File: config.mk
export PLATFORM = asap7
export DESIGN_NAME = rgb_pwm_driver
export DESIGN_NICKNAME = d
export VERILOG_FILES = /design/src/rtl/rgb_pkg.sv /design/src/rtl/rgb_pwm_channel.sv /design/src/rtl/rgb_pwm_driver.sv
export SDC_FILE = /design/constraint.sdc
export NUM_CORES = 1
export LEC_CHECK = 0
export ABC_AREA = 1
export BUFFER_PORTS_ARGS = -buffer_cell BUFx2_ASAP7_75t_R
export CAP_MARGIN = 0
export CORE_MARGIN = 1.5
export CORE_UTILIZATION = 30
export CORNER = TC
export CTS_CLUSTER_SIZE = 20
export DETAILED_ROUTE_END_ITERATION = 16
export PLACE_DENSITY = 0.45
export REMOVE_ABC_BUFFERS = 1
export SETUP_SLACK_MARGIN = 40.0
export SKIP_LAST_GASP = 1
export SLEW_MARGIN = 20
export SYNTH_ARGS = -nofsm -noshare
export SYNTH_HDL_FRONTEND = slang
export SYNTH_SLANG_ARGS = --single-unit
File: constraint.sdc
# times in ps, capacitances in fF
create_clock -name clk -period 630 [get_ports clk]
set_input_delay 31.5 -clock clk [delete_from_list [all_inputs] [get_ports clk]]
set_output_delay 31.5 -clock clk [all_outputs]
set_load 5 [all_outputs]
File: src/rtl/rgb_pkg.sv
// Shared types and helpers for the multi-LED RGB PWM driver.
// A colour code is {blink, R, G, B}; code_to_rgb extracts the colour enables.
package rgb_pkg;

   localparam int CODE_W    = 4;
   localparam int BLINK_BIT = 3;

   typedef struct packed {
      logic r;
      logic g;
      logic b;
   } rgb_t;

   function automatic rgb_t code_to_rgb(input logic [CODE_W-1:0] code);
      rgb_t c;
      c.r = code[2];
      c.g = code[1];
      c.b = code[0];
      return c;
   endfunction

endpackage

File: src/rtl/rgb_pwm_channel.sv
// One RGB LED: active colour/duty/blink registers plus the registered
// PWM compare and blink gating that drive its three pins.
module rgb_pwm_channel
   import rgb_pkg::*;
#(
   parameter int PWM_W = 4
) (
   input  logic              clk,
   input  logic              rst,
   input  logic              wr_en,
   input  logic [CODE_W-1:0] code_in,
   input  logic [PWM_W-1:0]  bright_in,
   input  logic [PWM_W-1:0]  cnt,
   input  logic              phase_on,
   output rgb_t              drive
);

   logic             blink_q, blink_d;
   rgb_t             en_q, en_d;
   logic [PWM_W-1:0] duty_q, duty_d;
   rgb_t             drive_q, drive_d;
   logic             on;

   always_comb begin
      blink_d = blink_q;
      en_d    = en_q;
      duty_d  = duty_q;
      if (wr_en) begin
         blink_d = code_in[BLINK_BIT];
         en_d    = code_to_rgb(code_in);
         duty_d  = bright_in;
      end
   end

   // Output uses the pre-commit regs, so a commit on the wrap edge only shows
   // from the following edge onwards: the whole new period is clean.
   always_comb begin
      on        = (cnt < duty_q) & (~blink_q | phase_on);
      drive_d.r = on & en_q.r;
      drive_d.g = on & en_q.g;
      drive_d.b = on & en_q.b;
   end

   always_ff @(posedge clk) begin
      if (rst) begin
         blink_q <= 1'b0;
         en_q    <= '0;
         duty_q  <= '0;
         drive_q <= '0;
      end else begin
         blink_q <= blink_d;
         en_q    <= en_d;
         duty_q  <= duty_d;
         drive_q <= drive_d;
      end
   end

   assign drive = drive_q;

endmodule

File: src/rtl/rgb_pwm_driver.sv
// Multi-LED RGB PWM driver: free-running PWM counter, shared blink phase and a
// single-slot update shadow that commits to one channel at each period wrap.
module rgb_pwm_driver
   import rgb_pkg::*;
#(
   parameter  int PWM_W         = 4,
   parameter  int NUM_CH        = 2,
   parameter  int BLINK_PERIODS = 2,
   localparam int SEL_W         = (NUM_CH > 1) ? $clog2(NUM_CH) : 1
) (
   input  logic              clk,
   input  logic              rst,
   input  logic              load,
   output logic              ready,
   input  logic [SEL_W-1:0]  ch_sel,
   input  logic [CODE_W-1:0] code_in,
   input  logic [PWM_W-1:0]  bright,
   output logic [NUM_CH-1:0] R,
   output logic [NUM_CH-1:0] G,
   output logic [NUM_CH-1:0] B,
   output logic              period_tick
);

   localparam int BLINK_W = (BLINK_PERIODS > 1) ? $clog2(BLINK_PERIODS) : 1;
   localparam logic [BLINK_W-1:0] BLINK_MAX = BLINK_W'(BLINK_PERIODS - 1);
   localparam logic [PWM_W-1:0]   CNT_MAX   = {PWM_W{1'b1}};

   logic [PWM_W-1:0]   cnt_q, cnt_d;
   logic               tick_q, tick_d;
   logic               pending_q, pending_d;
   logic [SEL_W-1:0]   sh_sel_q, sh_sel_d;
   logic [CODE_W-1:0]  sh_code_q, sh_code_d;
   logic [PWM_W-1:0]   sh_bright_q, sh_bright_d;
   logic [BLINK_W-1:0] blink_cnt_q, blink_cnt_d;
   logic               phase_on_q, phase_on_d;

   logic wrap;
   logic accept;
   logic commit;

   // Handshake: an update transfers on a rising edge where load and ready are
   // both 1; ready depends only on the pending flag, never on load.
   assign wrap   = (cnt_q == CNT_MAX);
   assign accept = load & ~pending_q;
   assign commit = wrap & pending_q;
   assign ready  = ~pending_q;

   always_comb begin
      cnt_d       = cnt_q + PWM_W'(1);
      tick_d      = wrap;
      pending_d   = pending_q;
      sh_sel_d    = sh_sel_q;
      sh_code_d   = sh_code_q;
      sh_bright_d = sh_bright_q;
      if (commit) begin
         pending_d = 1'b0;
      end
      if (accept) begin
         pending_d   = 1'b1;
         sh_sel_d    = ch_sel;
         sh_code_d   = code_in;
         sh_bright_d = bright;
      end
   end

   always_comb begin
      blink_cnt_d = blink_cnt_q;
      phase_on_d  = phase_on_q;
      if (wrap) begin
         if (blink_cnt_q == BLINK_MAX) begin
            blink_cnt_d = '0;
            phase_on_d  = ~phase_on_q;
         end else begin
            blink_cnt_d = blink_cnt_q + BLINK_W'(1);
         end
      end
   end

   always_ff @(posedge clk) begin
      if (rst) begin
         cnt_q       <= '0;
         tick_q      <= 1'b0;
         pending_q   <= 1'b0;
         sh_sel_q    <= '0;
         sh_code_q   <= '0;
         sh_bright_q <= '0;
         blink_cnt_q <= '0;
         phase_on_q  <= 1'b1;
      end else begin
         cnt_q       <= cnt_d;
         tick_q      <= tick_d;
         pending_q   <= pending_d;
         sh_sel_q    <= sh_sel_d;
         sh_code_q   <= sh_code_d;
         sh_bright_q <= sh_bright_d;
         blink_cnt_q <= blink_cnt_d;
         phase_on_q  <= phase_on_d;
      end
   end

   assign period_tick = tick_q;

   // An out-of-range ch_sel matches no channel, so its commit is a no-op.
   for (genvar i = 0; i < NUM_CH; i++) begin : g_ch
      localparam logic [SEL_W-1:0] CH_IDX = SEL_W'(i);
      rgb_t drive;

      rgb_pwm_channel #(.PWM_W(PWM_W)) u_ch (
         .clk       (clk),
         .rst       (rst),
         .wr_en     (commit & (sh_sel_q == CH_IDX)),
         .code_in   (sh_code_q),
         .bright_in (sh_bright_q),
         .cnt       (cnt_q),
         .phase_on  (phase_on_q),
         .drive     (drive)
      );

      assign R[i] = drive.r;
      assign G[i] = drive.g;
      assign B[i] = drive.b;
   end

endmodule

== Word-level counts from Yosys, hierarchy flattened ==
Index checks and enable logic that the tools add are counted.

* Register bits: 39
* Word-level logic and storage cells: 53

* Add/subtract/negate cells: 2
* Order comparisons: 2
* Equal/unequal tests: 1
* Multiplexer cells: 3
* Bitwise logic cells: 19
* Reductions and logical operators: 2

{| class="wikitable"
|+ Operators with widths
! operator !! count
|-
| 1-bit AND || 12
|-
| 4-bit less-than comparator || 2
|-
| 1-bit NOT || 5
|-
| 4-bit by 1-bit adder with 4-bit output (second input constant) || 1
|-
| 4-bit equality test (second input constant) || 1
|-
| 1-bit two-way mux || 3
|-
| 1-bit bitwise OR || 2
|-
| 2-bit AND reduction || 1
|-
| 2-bit nonzero test || 1
|-
| 1-bit adder (second input constant) || 1
|}

== Depth between registers and ports, before layout ==
Gate-level depths: netlist of the first run.

* Depth after elaboration: 4
* Depth in mapped cells: 7
* Depth with buffers taken out: 5

== By module ==
A second synthesis of the first run with hierarchy kept.

* Cell total of the unflattened synthesis: 194
* Area, all modules: 26.375 sq um

{| class="wikitable"
|+ Modules (own cells, without submodules)
! module !! instances !! cells an instance !! area an instance (sq um)
|-
| rgb_pwm_channel || 2 || 57 || 7.713
|-
| rgb_pwm_driver || 1 || 80 || 10.950
|}

== Worst setup path after synthesis of the first run ==
OpenSTA, ideal clock, no wires.

* Path kind: register to register
* Start point: register pending_q
* End point: register g_ch[0].u_ch.blink_q
* Setup time: 21.5 ps
* Arrival: 218.7 ps
* Data required time: 608.5 ps
* Path slack: 389.8 ps
* Cell stages (with the launch flop): 6
* Path buffers: 1
* Cell sequence: DFFHQNx1 > INVx1 > NAND3x2 > BUFx3 > OAI21x1 > AOI21x1

* Cells in the longest elaborated chain, start to end: 2

{| class="wikitable"
|+ Ends and longest elaborated chain
! what !! RTL line !! RTL
|-
| from (decl) || rgb_pwm_driver.sv:30 || <nowiki>logic pending_q, pending_d;</nowiki>
|-
| from (signal assigned) || rgb_pwm_driver.sv:92 || <nowiki>pending_q <= pending_d;</nowiki>
|-
| 1-bit AND || rgb_pwm_driver.sv:45 || <nowiki>assign commit = wrap & pending_q;</nowiki>
|-
| 1-bit AND || rgb_pwm_driver.sv:111 || <nowiki>.wr_en (commit & (sh_sel_q == CH_IDX)),</nowiki>
|-
| to (signal assigned) || rgb_pwm_channel.sv:51 || <nowiki>blink_q <= blink_d;</nowiki>
|-
| to (decl) || rgb_pwm_channel.sv:18 || <nowiki>logic blink_q, blink_d;</nowiki>
|}

Every way passes these cells.
A chain may end at the register's enable or synchronous reset.

== Worst setup path in the final report of the first run ==
* Start point: register sh_sel_q
* End point: register g_ch[1].u_ch.en_q[2] in the netlist's numbering

* Cells in the longest elaborated chain, start to end: 1

{| class="wikitable"
|+ Ends and longest elaborated chain
! what !! RTL line !! RTL
|-
| from (decl) || rgb_pwm_driver.sv:31 || <nowiki>logic [SEL_W-1:0] sh_sel_q, sh_sel_d;</nowiki>
|-
| from (signal assigned) || rgb_pwm_driver.sv:93 || <nowiki>sh_sel_q <= sh_sel_d;</nowiki>
|-
| 1-bit AND || rgb_pwm_driver.sv:111 ||
|-
| to (signal assigned) || rgb_pwm_channel.sv:52 || <nowiki>en_q <= en_d;</nowiki>
|-
| to (decl) || rgb_pwm_channel.sv:19 || <nowiki>rgb_t en_q, en_d;</nowiki>
|}

Every way passes these cells.

==> impl_metrics.py, run 1 <==
metrics = {
    "synth": {
        "async_flop_share_pct": 0,
        "syn_inst": 202,
        "synth_fa_ha_area_share_pct": 0.929,
        "synth_top_area_cell": "DFFHQNx1",
        "ys.flop_type": "DFFHQNx1",
        "yosys.area_share.simple_pct": 25.4,
        "synth_area_leaders": "DFFHQNx1 (40%), NAND3x1 (9.1%), OAI21x1 (7.4%)",
        "ys_ff_latch": 39,
        "synth_comb_area_leader": "simple AND/OR/NAND/NOR gates",
        "ys_types": 27,
        "postSynthAreaPerCell_um2": 0.140,
        "synth-seq-area-share_pct": 40.2,
        "syn_area_um2": 28.3,
        "synth_xor_area_share_pct": 2.27,
        "yosys_warnings": 1,
        "yosysTopAreaCellShare_pct": 40.2,
        "synth_compound_area_share_pct": 20.9,
    },
    "placed_design": {
        "port_buffers": 19,
        "post_dp_cell_area_um2": 30.6,
        "pre_cts_ws_ps": 322,
        "place_congestion": 0.519,
        "dpl.hpwl_um": 321,
    },
    "route": {
        "drt_iter0_drc": 50,
        "first_pass_iters": 2,
        "drc_errors": 0,
        "drtAntennaViolNets": 0,
        "avgRoutedWirePerCell_um": 1.47,
        "routed_wirelength_um": 439,
        "viasPerCell": 5.39,
        "vias": 1607,
    },
    "sta": {
        "skew_ps": 5.56,
        "period_share_pct": 49.7,
        "drv_slew": 0,
        "post-route-min-period_ps": 313,
        "tns_ps": 0,
        "hold_violations": 0,
        "fin_ws_ps": 317,
        "rsz0062_at_grt": "false",
        "tightest_slew_ps": 212,
        "setup_viol": 0,
        "max_freq_mhz": 3190,
        "max-slew-margin-rel_pct": 33.8,
    },
    "worst_hold_path": {
        "hold_end": "pending_q$_SDFFE_PP0P_",
        "hold_path.class": "input port to register",
        "hold-path-cell-count": 3,
        "hp-start": "load",
    },
    "global_routing": {
        "grt_pass1_wl_um": 739,
        "grt_usage_pct": 3.57,
        "overflow": 0,
        "grt_max_degree": 22,
        "grt_pass1_vias": 1526,
    },
    "clocking": {
        "cts_root_buffer": "BUFx2",
        "cts_buffers": 5,
        "path_clk_slew_ps": 39,
        "cts_setup_buffers": 0,
        "clock_sinks": 39,
        "insertion_delay_ps": 54,
        "cts_tree": "done",
        "cts-htree-levels": 2,
        "clockBufferDepth": 2,
    },
    "die": {
        "die_area_um2": 161,
        "core_area_um2": 91.3,
        "rows": 35,
        "die_y_um": 12.7,
        "die_w_um": 12.7,
        "start_util_pct": 30.9,
        "num_io_pins": 20,
    },
    "setup_path": {
        "path_cells": "INVx2, NAND3x1, AOI21x1",
        "cp_slowest_cell": "DFFHQNx1",
        "path_max_fanout": 18,
        "r2r_slack_ps": 317,
        "r2r-end": "g_ch[1].u_ch.en_q[2]$_SDFFE_PP0P_",
        "end_kind": "register",
        "reg2reg_from": "sh_sel_q$_SDFFE_PP0P_",
        "worst_ep_required_time_ps": 679,
        "arrival_ps": 362,
        "cp-start-kind": "register",
        "worstSetupPathType": "register to register",
        "max_stage_delay_ps": 148,
        "reg2regPathDepth": 3,
    },
    "power_and_ir_drop": {
        "ir_drop_mv": 1.35,
        "p_total_uw": 135,
        "leakage_nw": 25.0,
        "power_density_mw_per_mm2": 4230,
    },
    "cells_and_area": {
        "layout_common_cells": "DFFHQNx1 (39), INVx1 (36), BUFx2 (33)",
        "syn2layout_area_growth_pct": 13.2,
        "final_common_cell": "DFFHQNx1",
        "n_antenna_cell": 0,
        "post-route-util_pct": 35.0,
        "fin_nets": 239,
        "layout-drive-gt1-share_pct": 27.6,
        "fin_area_um2": 32.0,
    },
    "run": {
        "maxCapViolCount": 0,
    },
    "run_status": {
        "status": "finished clean",
    },
}
==> power breakdown <==
group          internal [mW]  switching (mW)  total, mW
registers             0.0747         0.00327     0.0780
clock network         0.0183          0.0248     0.0431
logic                0.00550         0.00863     0.0141
total                 0.0985          0.0368      0.135
==> what timing repair did <==
action	4_1_cts	5_1_grt
resized for setup	0	0
hold buffers	0	9
hold endpoints to repair	0	9
==> synth_stat cells, types with 2 or more instances <==
library cell	count
NOR3x1	7
NOR2x2	2
NAND2x1	15
XNOR2x2	4
BUFx5	2
NOR2x1	9
NAND3x1	16
DFFHQNx1	39
INVx1	36
OA211x2	9
BUFx2	4
OA21x2	3
AOI21x1	17
MAJx2	2
NAND3x2	2
AO21x1	2
BUFx3	2
INVx3	2
OAI21x1	18
AOI22x1	2
AND3x1	3
==> final cells by class <==
| type | count | area [µm²] |
|---|---|---|
| repair buffers | 28 | 2.04 |
| fillers | 466 | 59.4 |
| clock inverters | 1 | 0.0729 |
| flip-flops and latches | 39 | 11.4 |
| inverters | 39 | 1.78 |
| clock buffers | 7 | 0.685 |
| multi-input cells | 114 | 14.0 |
| well taps | 70 | 2.04 |
==> worst max-delay path by stage <==
stage                                from                                end  depth (start not counted)
floorplan           sh_sel_q$_SDFFE_PP0P_  g_ch[1].u_ch.blink_q$_SDFFE_PP0P_                          3
global placement    sh_sel_q$_SDFFE_PP0P_  g_ch[1].u_ch.en_q[2]$_SDFFE_PP0P_                          3
detailed placement  sh_sel_q$_SDFFE_PP0P_  g_ch[1].u_ch.en_q[2]$_SDFFE_PP0P_                          3
CTS                 sh_sel_q$_SDFFE_PP0P_  g_ch[1].u_ch.en_q[2]$_SDFFE_PP0P_                          3
global route        sh_sel_q$_SDFFE_PP0P_  g_ch[1].u_ch.en_q[2]$_SDFFE_PP0P_                          3
finish              sh_sel_q$_SDFFE_PP0P_  g_ch[1].u_ch.en_q[2]$_SDFFE_PP0P_                          3
==> through the flow <==
| stage | cells | hold WS [ps] |
|---|---|---|
| detailed placement | 281 | 60.4 |
| finish | 298 | 17.6 |
| CTS | 289 | 0.0378 |
| floorplan | 192 | 26.2 |
| global placement | 281 | 59.9 |
| global route | 298 | 14.7 |
==> kinds of logic (layout without fill, tap and decap cells) <==
| family | count (synthesis) | count (layout) |
|---|---|---|
| compound gates | 51 | 51 |
| xor+xnor | 4 | 4 |
| fa+ha+maj | 2 | 2 |
| buf+inv | 49 | 75 |
| flops | 39 | 39 |
| simple gates | 57 | 57 |
==> critical path: cells and delay by family (launching register included) <==
family	cells	cell delay, ps
AO/OA/AOI/OAI	1	14
buffers and inverters	1	94
flip-flops	1	148
AND/OR/NAND/NOR	1	48
==> state kept, by name, indices dropped and copies added, names as in the netlist <==
signal             cells
cnt_q                  4
g_ch.u_ch.duty_q       8
g_ch.u_ch.blink_q      2
phase_on_q             1
g_ch.u_ch.drive        6
pending_q              1
period_tick            1
sh_code_q              4
g_ch.u_ch.en_q         6
sh_bright_q            4
sh_sel_q               1
blink_cnt_q            1
==> metal layers <==
layer / wire length, µm / GRT usage (%) / vias to the layer above
M6: 0 / 0 / 0
M5: 16 / 1.47 / 0
M4: 23 / 1.17 / 13
M7: 0 / 0 / -
M2: 205 / 8.49 / 856
M3: 192 / 6.40 / 41
M1: - / - / 697
No activity file was read; power rests on OpenSTA's default activity.
==> run 2, diff against run 1 <==
Settings changed: PLACE_DENSITY 0.45 to 0.47.
Clock period 630 ps to 280 ps, I/O delays scaled along.
==> run 2 against run 1 <==
  * Critical endpoint is now g_ch[1].u_ch.duty_q[1]$_SDFFE_PP0P_
  * Final area increased by 4.6%
  * Non-clock buffer count up 19
  * Clock skew increased by 0.49 ps
  * Global-route usage up 0.12 points
  * Highest routed layer unchanged
  * Sequential power is 120% higher
  * Worst hold slack lost 9.5 ps
  * Critical path type unchanged
  * Utilization grew 1.6 points
  * Setup slack worse by 270 ps
==> impl_metrics.py, run 2 (same netlist as run 1, synthesis figures left out) <==
metrics = {
    "route": {
        "drt-m2-wl_um": 206,
        "vias": 1706,
        "routed_wirelength_um": 460,
        "drtAntennaViolNets": 0,
        "wl_m4_um": 21,
        "avgRoutedWirePerCell_um": 1.45,
        "drc_errors": 0,
        "viasPerCell": 5.38,
        "first_pass_iters": 2,
        "m3_length_um": 211,
        "drt_iter0_drc": 26,
    },
    "setup_path": {
        "crit_buf_inv": 2,
        "worstSetupPathType": "register to register",
        "reg2regPathDepth": 6,
        "critPathTopFamily": "flip-flops",
        "cp-start-kind": "register",
        "arrival_ps": 271,
        "reg2reg_from": "cnt_q[2]$_SDFF_PP0_",
        "worst_ep_required_time_ps": 320,
        "path_max_fanout": 6,
        "cp_slowest_cell": "DFFHQNx2",
        "max_stage_delay_ps": 83,
        "r2r-end": "g_ch[1].u_ch.duty_q[1]$_SDFFE_PP0P_",
        "r2r_slack_ps": 49,
        "end_kind": "register",
        "path_cells": "INVx3, NAND3x2, NOR2x2, BUFx3, NAND3x1, AOI21x1",
    },
    "cells_and_area": {
        "n_antenna_cell": 0,
        "largest-register": "g_ch.u_ch.duty_q",
        "fin_nets": 258,
        "layout_common_cells": "BUFx2 (44), DFFHQNx1 (37), INVx1 (36)",
        "syn2layout_area_growth_pct": 18.5,
        "final_common_cell": "BUFx2",
        "fin_area_um2": 33.5,
        "layout-drive-gt1-share_pct": 34.0,
        "largest_register_ffs": 8,
    },
    "clocking": {
        "cts_buffers": 5,
        "clock_sinks": 39,
        "cts_tree": "done",
        "insertion_delay_ps": 55,
        "path_clk_slew_ps": 39,
        "cts_root_buffer": "BUFx2",
        "clockBufferDepth": 2,
        "cts-htree-levels": 2,
    },
    "sta": {
        "max_freq_mhz": 4320,
        "rsz0062_at_grt": "false",
        "tightest_slew_ps": 107,
        "max-slew-margin-rel_pct": 66.6,
        "tns_ps": 0,
        "post-route-min-period_ps": 231,
        "setup_viol": 0,
        "hold_violations": 0,
        "drv_slew": 0,
        "whs_ps": 8.12,
        "period_share_pct": 82.7,
        "skew_ps": 6.06,
    },
    "power_and_ir_drop": {
        "leakage_nw": 27.4,
        "power_density_mw_per_mm2": 8750,
        "p_total_uw": 293,
        "ir_drop_mv": 2.66,
    },
    "global_routing": {
        "grt_pass1_vias": 1630,
        "grtUsagem4_pct": 1.24,
        "grt_usage_pct": 3.69,
        "grt.m3_usage_pct": 6.96,
        "grt_busiest_layer": "M2",
        "m2_usage_pct": 8.23,
        "grt_pass1_wl_um": 762,
        "grt_max_degree": 21,
        "overflow": 0,
    },
    "die": {
        "rows": 35,
        "start_util_pct": 30.9,
        "num_io_pins": 20,
        "die_area_um2": 161,
        "core_area_um2": 91.3,
        "die_w_um": 12.7,
        "die_y_um": 12.7,
    },
    "worst_hold_path": {
        "hold-path-cell-count": 3,
        "hold_end": "g_ch[1].u_ch.blink_q$_SDFFE_PP0P_",
        "hold_path.class": "input port to register",
        "hp-start": "rst",
    },
    "placed_design": {
        "post_dp_cell_area_um2": 31.2,
        "port_buffers": 19,
        "place_congestion": 0.498,
        "dpl.hpwl_um": 335,
    },
    "run_status": {
        "status": "finished clean",
    },
    "run": {
        "maxCapViolCount": 0,
    },
}
## run 2: cell count changes in the layout (fill, tap and decap cells not counted)
cell | previous run | this run
BUFx10 | 1 | 0
BUFx2 | 33 | 44
BUFx3 | 0 | 7
BUFx4f | 1 | 0
BUFx6f | 0 | 2
DFFHQNx1 | 39 | 37
DFFHQNx2 | 0 | 2
INVx3 | 3 | 4
## run 2: how the worst max path moves through the flow
stage	startpoint	end	slack, ps	depth (start not counted)
after global placement	cnt_q[0]$_SDFF_PP0_	g_ch[1].u_ch.duty_q[0]$_SDFFE_PP0P_	45	6
after global routing	cnt_q[2]$_SDFF_PP0_	g_ch[1].u_ch.duty_q[3]$_SDFFE_PP0P_	41	6
after floorplan	sh_sel_q$_SDFFE_PP0P_	g_ch[1].u_ch.blink_q$_SDFFE_PP0P_	2	3
after detailed placement	cnt_q[2]$_SDFF_PP0_	g_ch[1].u_ch.duty_q[0]$_SDFFE_PP0P_	45	6
after CTS	cnt_q[2]$_SDFF_PP0_	g_ch[1].u_ch.duty_q[3]$_SDFFE_PP0P_	42	6
final	cnt_q[2]$_SDFF_PP0_	g_ch[1].u_ch.duty_q[1]$_SDFFE_PP0P_	49	6
## run 2: report_power, final
part           internal [mW]  total (mW)  switching [mW]  leakage, nW
Sequential             0.168       0.173         0.00439         8.72
Clock                 0.0247      0.0818          0.0571        0.563
Combinational         0.0153      0.0386          0.0233         18.1
## run 2: area by class of cell
cell class                      count  area, µm²
Fill cell                         467       57.9
Multi-Input combinational cell    114       14.0
Sequential cell                    39       11.4
Timing Repair Buffer               47       3.67
Tap cell                           70       2.04
Inverter                           39       1.78
Clock buffer                        6      0.437
Clock inverter                      2      0.146
## run 2: what timing repair did
action                                  in CTS  in global routing
resized for setup                            0                  2
pin swaps                                    1                  0
endpoints found under the setup margin       1                 13
setup buffers                                2                  0
endpoints found under the hold margin       10                  4
hold buffers                                15                  4
## run 2: worst min-delay path, stage by stage
cell	delay, ps
BUFx2	14
BUFx3	37
AOI21x1	15
## run 2: through the flow
stage               worst slack, ps  utilization [%]  std cells
global route                   41.3             36.6        317
CTS                            41.8             36.3        313
finish                         48.6             36.6        317
floorplan                      2.06                -        192
global placement               45.3             34.2        288
detailed placement             45.2             34.2        288
## run 2: per-layer routing
metal,vias up,share of wire (%)
M7,-,0
M2,918,45
M3,39,46
M6,0,0
M1,735,-
M4,14,4.6
M5,0,4.6
==> run 3, diff against run 2 <==
Settings changed: PLACE_DENSITY 0.47 to 0.45.
Clock period 280 ps to 220 ps, I/O delays scaled along.
==> run 3 against run 2 <==
  * Total power is 52% higher
  * Combinational power is 56% higher
  * Die area unchanged
  * Maximum frequency up 9.0%
  * Sequential power up 27%
  * Non-clock buffer count rose by 18
  * Sequential cell count stayed put
  * Global-route usage rose by 0.16 points
  * Critical path type unchanged
  * Critical endpoint unchanged
  * Largest cell class unchanged
  * Largest power group unchanged
==> impl_metrics.py, run 3 (same netlist as run 1, synthesis figures left out) <==
metrics = {
    "power_and_ir_drop": {
        "p_sw_share_pct": 25.7,
        "ir_drop_mv": 2.84,
        "internal_power_uw": 331,
        "power.switching_uw": 114,
        "leakage_nw": 34.3,
        "clkPwrFrac_pct": 37.1,
        "power_frac_seq_pct": 49.4,
        "comb_power_share_pct": 13.5,
        "power_density_mw_per_mm2": 11900,
    },
    "route": {
        "drt_iter0_drc": 18,
        "m3_length_um": 243,
        "drc_errors": 0,
        "vias": 1764,
        "routed_wirelength_um": 496,
        "drtAntennaViolNets": 0,
        "wl_m4_um": 23,
        "viasPerCell": 5.27,
        "top_layer": "M5",
        "avgRoutedWirePerCell_um": 1.48,
        "drt-m2-wl_um": 211,
        "first_pass_iters": 2,
    },
    "worst_hold_path": {
        "hold_path.class": "input port to register",
    },
    "run": {
        "maxCapViolCount": 0,
    },
    "sta": {
        "max-slew-margin-rel_pct": 63.5,
        "post-route-min-period_ps": 212,
        "whs_ps": 11.1,
        "hold_violations": 0,
        "setup_viol": 0,
        "skew_ps": 6.23,
        "max_freq_mhz": 4710,
        "tightest_slew_ps": 117,
        "drv_slew": 0,
        "rsz0062_at_grt": "true",
        "period_share_pct": 96.5,
    },
    "clocking": {
        "cts_buffers": 5,
        "path_clk_slew_ps": 37,
        "cts_root_buffer": "BUFx2",
        "cts-htree-levels": 2,
        "clockBufferDepth": 2,
        "clock_sinks": 39,
        "cts_tree": "done",
        "insertion_delay_ps": 56,
    },
    "setup_path": {
        "end_kind": "register",
        "arrival_ps": 263,
        "path_max_fanout": 5,
        "worst_ep_required_time_ps": 270,
        "cp-start-kind": "register",
        "worstSetupPathType": "register to register",
    },
    "cells_and_area": {
        "syn2layout_area_growth_pct": 32.5,
        "fin_nets": 276,
        "final_cells": 335,
        "layout-drive-gt1-share_pct": 43.4,
        "final_common_cell": "BUFx2",
        "fin_area_um2": 37.4,
        "post-route-util_pct": 41.0,
        "largest-register": "g_ch.u_ch.duty_q",
        "n_antenna_cell": 0,
        "layout_common_cells": "BUFx2 (45), DFFHQNx1 (38), INVx1 (35)",
        "largest_register_ffs": 8,
    },
    "placed_design": {
        "dp_cells": 295,
        "port_buffers": 19,
        "dpl.hpwl_um": 342,
        "post_dp_cell_area_um2": 31.9,
        "place_congestion": 0.510,
    },
    "global_routing": {
        "grt_usage_pct": 3.85,
        "grt_max_degree": 21,
        "overflow": 0,
        "grt_pass1_vias": 1736,
        "grt_pass1_wl_um": 799,
    },
    "die": {
        "start_util_pct": 30.9,
        "num_io_pins": 20,
        "rows": 35,
        "die_area_um2": 161,
        "core_area_um2": 91.3,
        "die_y_um": 12.7,
        "die_w_um": 12.7,
    },
    "run_status": {
        "status": "finished clean",
    },
}
-- run 3: changes by cell type in the layout (fill, tap and decap cells not counted), moves of 2 or more --
cell	delta
BUFx3	+6
BUFx6f	+11
INVx3	-2
NAND2x1	-5
NAND2x2	+5
NAND3x1	-6
NAND3x2	+6
NOR2x1	-2
NOR2x2	+2
-- run 3: stage by stage --
step                      worst slack, ps  power [mW]  TNS, ps
final                                7.66       0.445        0
after global routing                0.130       0.457        0
after CTS                            3.99       0.441        0
after detailed placement            -1.16       0.274    -3.86
after global placement               2.99       0.274        0
after floorplan                     -57.9       0.260     -947
-- run 3: final cells by class --
class / count / area, µm²
fill: 470 / 53.9
multi-input combinational: 114 / 15.3
sequential: 39 / 11.4
timing repair buffer: 65 / 5.88
tap: 70 / 2.04
inverter: 39 / 1.79
clock buffer: 8 / 1.08
-- run 3: layer usage --
metal,track usage (%),vias up
M1,-,765
M2,8.65,945
M3,7.26,37
M4,1.31,17
M5,1.62,0
M6,0,0
M7,0,-
-- run 3: worst paths after layout --
kind | slack [ps] | cells after the start | to | startpoint
setup / recovery | 8 | 6 | g_ch[1].u_ch.duty_q[1]$_SDFFE_PP0P_ | cnt_q[0]$_SDFF_PP0_
hold / removal | 11 | 4 | pending_q$_SDFFE_PP0P_ | load
setup reg to reg | 8 | 6 | g_ch[1].u_ch.duty_q[1]$_SDFFE_PP0P_ | cnt_q[0]$_SDFF_PP0_
hold reg to reg | 53 | 1 | g_ch[1].u_ch.drive[2]$_SDFF_PP0_ | g_ch[1].u_ch.en_q[2]$_SDFFE_PP0P_
-- run 3: worst max-delay path: stages (launching register included) --
cell	delay [ps]
DFFHQNx1	78
NOR2x2	26
NAND3x2	21
NOR2x2	22
BUFx6f	27
NAND3x1	16
AOI21x1	13
-- run 3: repair_timing --
action                                  4_1_cts  5_1_grt
endpoints found under the setup margin       35       36
resized for setup                            18       19
setup buffers                                 7        2
endpoints found under the hold margin        13        0
cloned                                        1        2
pin swaps                                    10       11
hold buffers                                 20        0
-- run 3: power by group through the flow --
stage	registers [mW]	clock network, mW	logic (mW)
2_1_floorplan	0.233	0	0.0275
3_3_place_gp	0.229	0	0.0452
3_5_place_dp	0.229	0	0.0451
4_1_cts	0.219	0.167	0.0549
5_1_grt	0.220	0.173	0.0638
6_report	0.220	0.165	0.0602
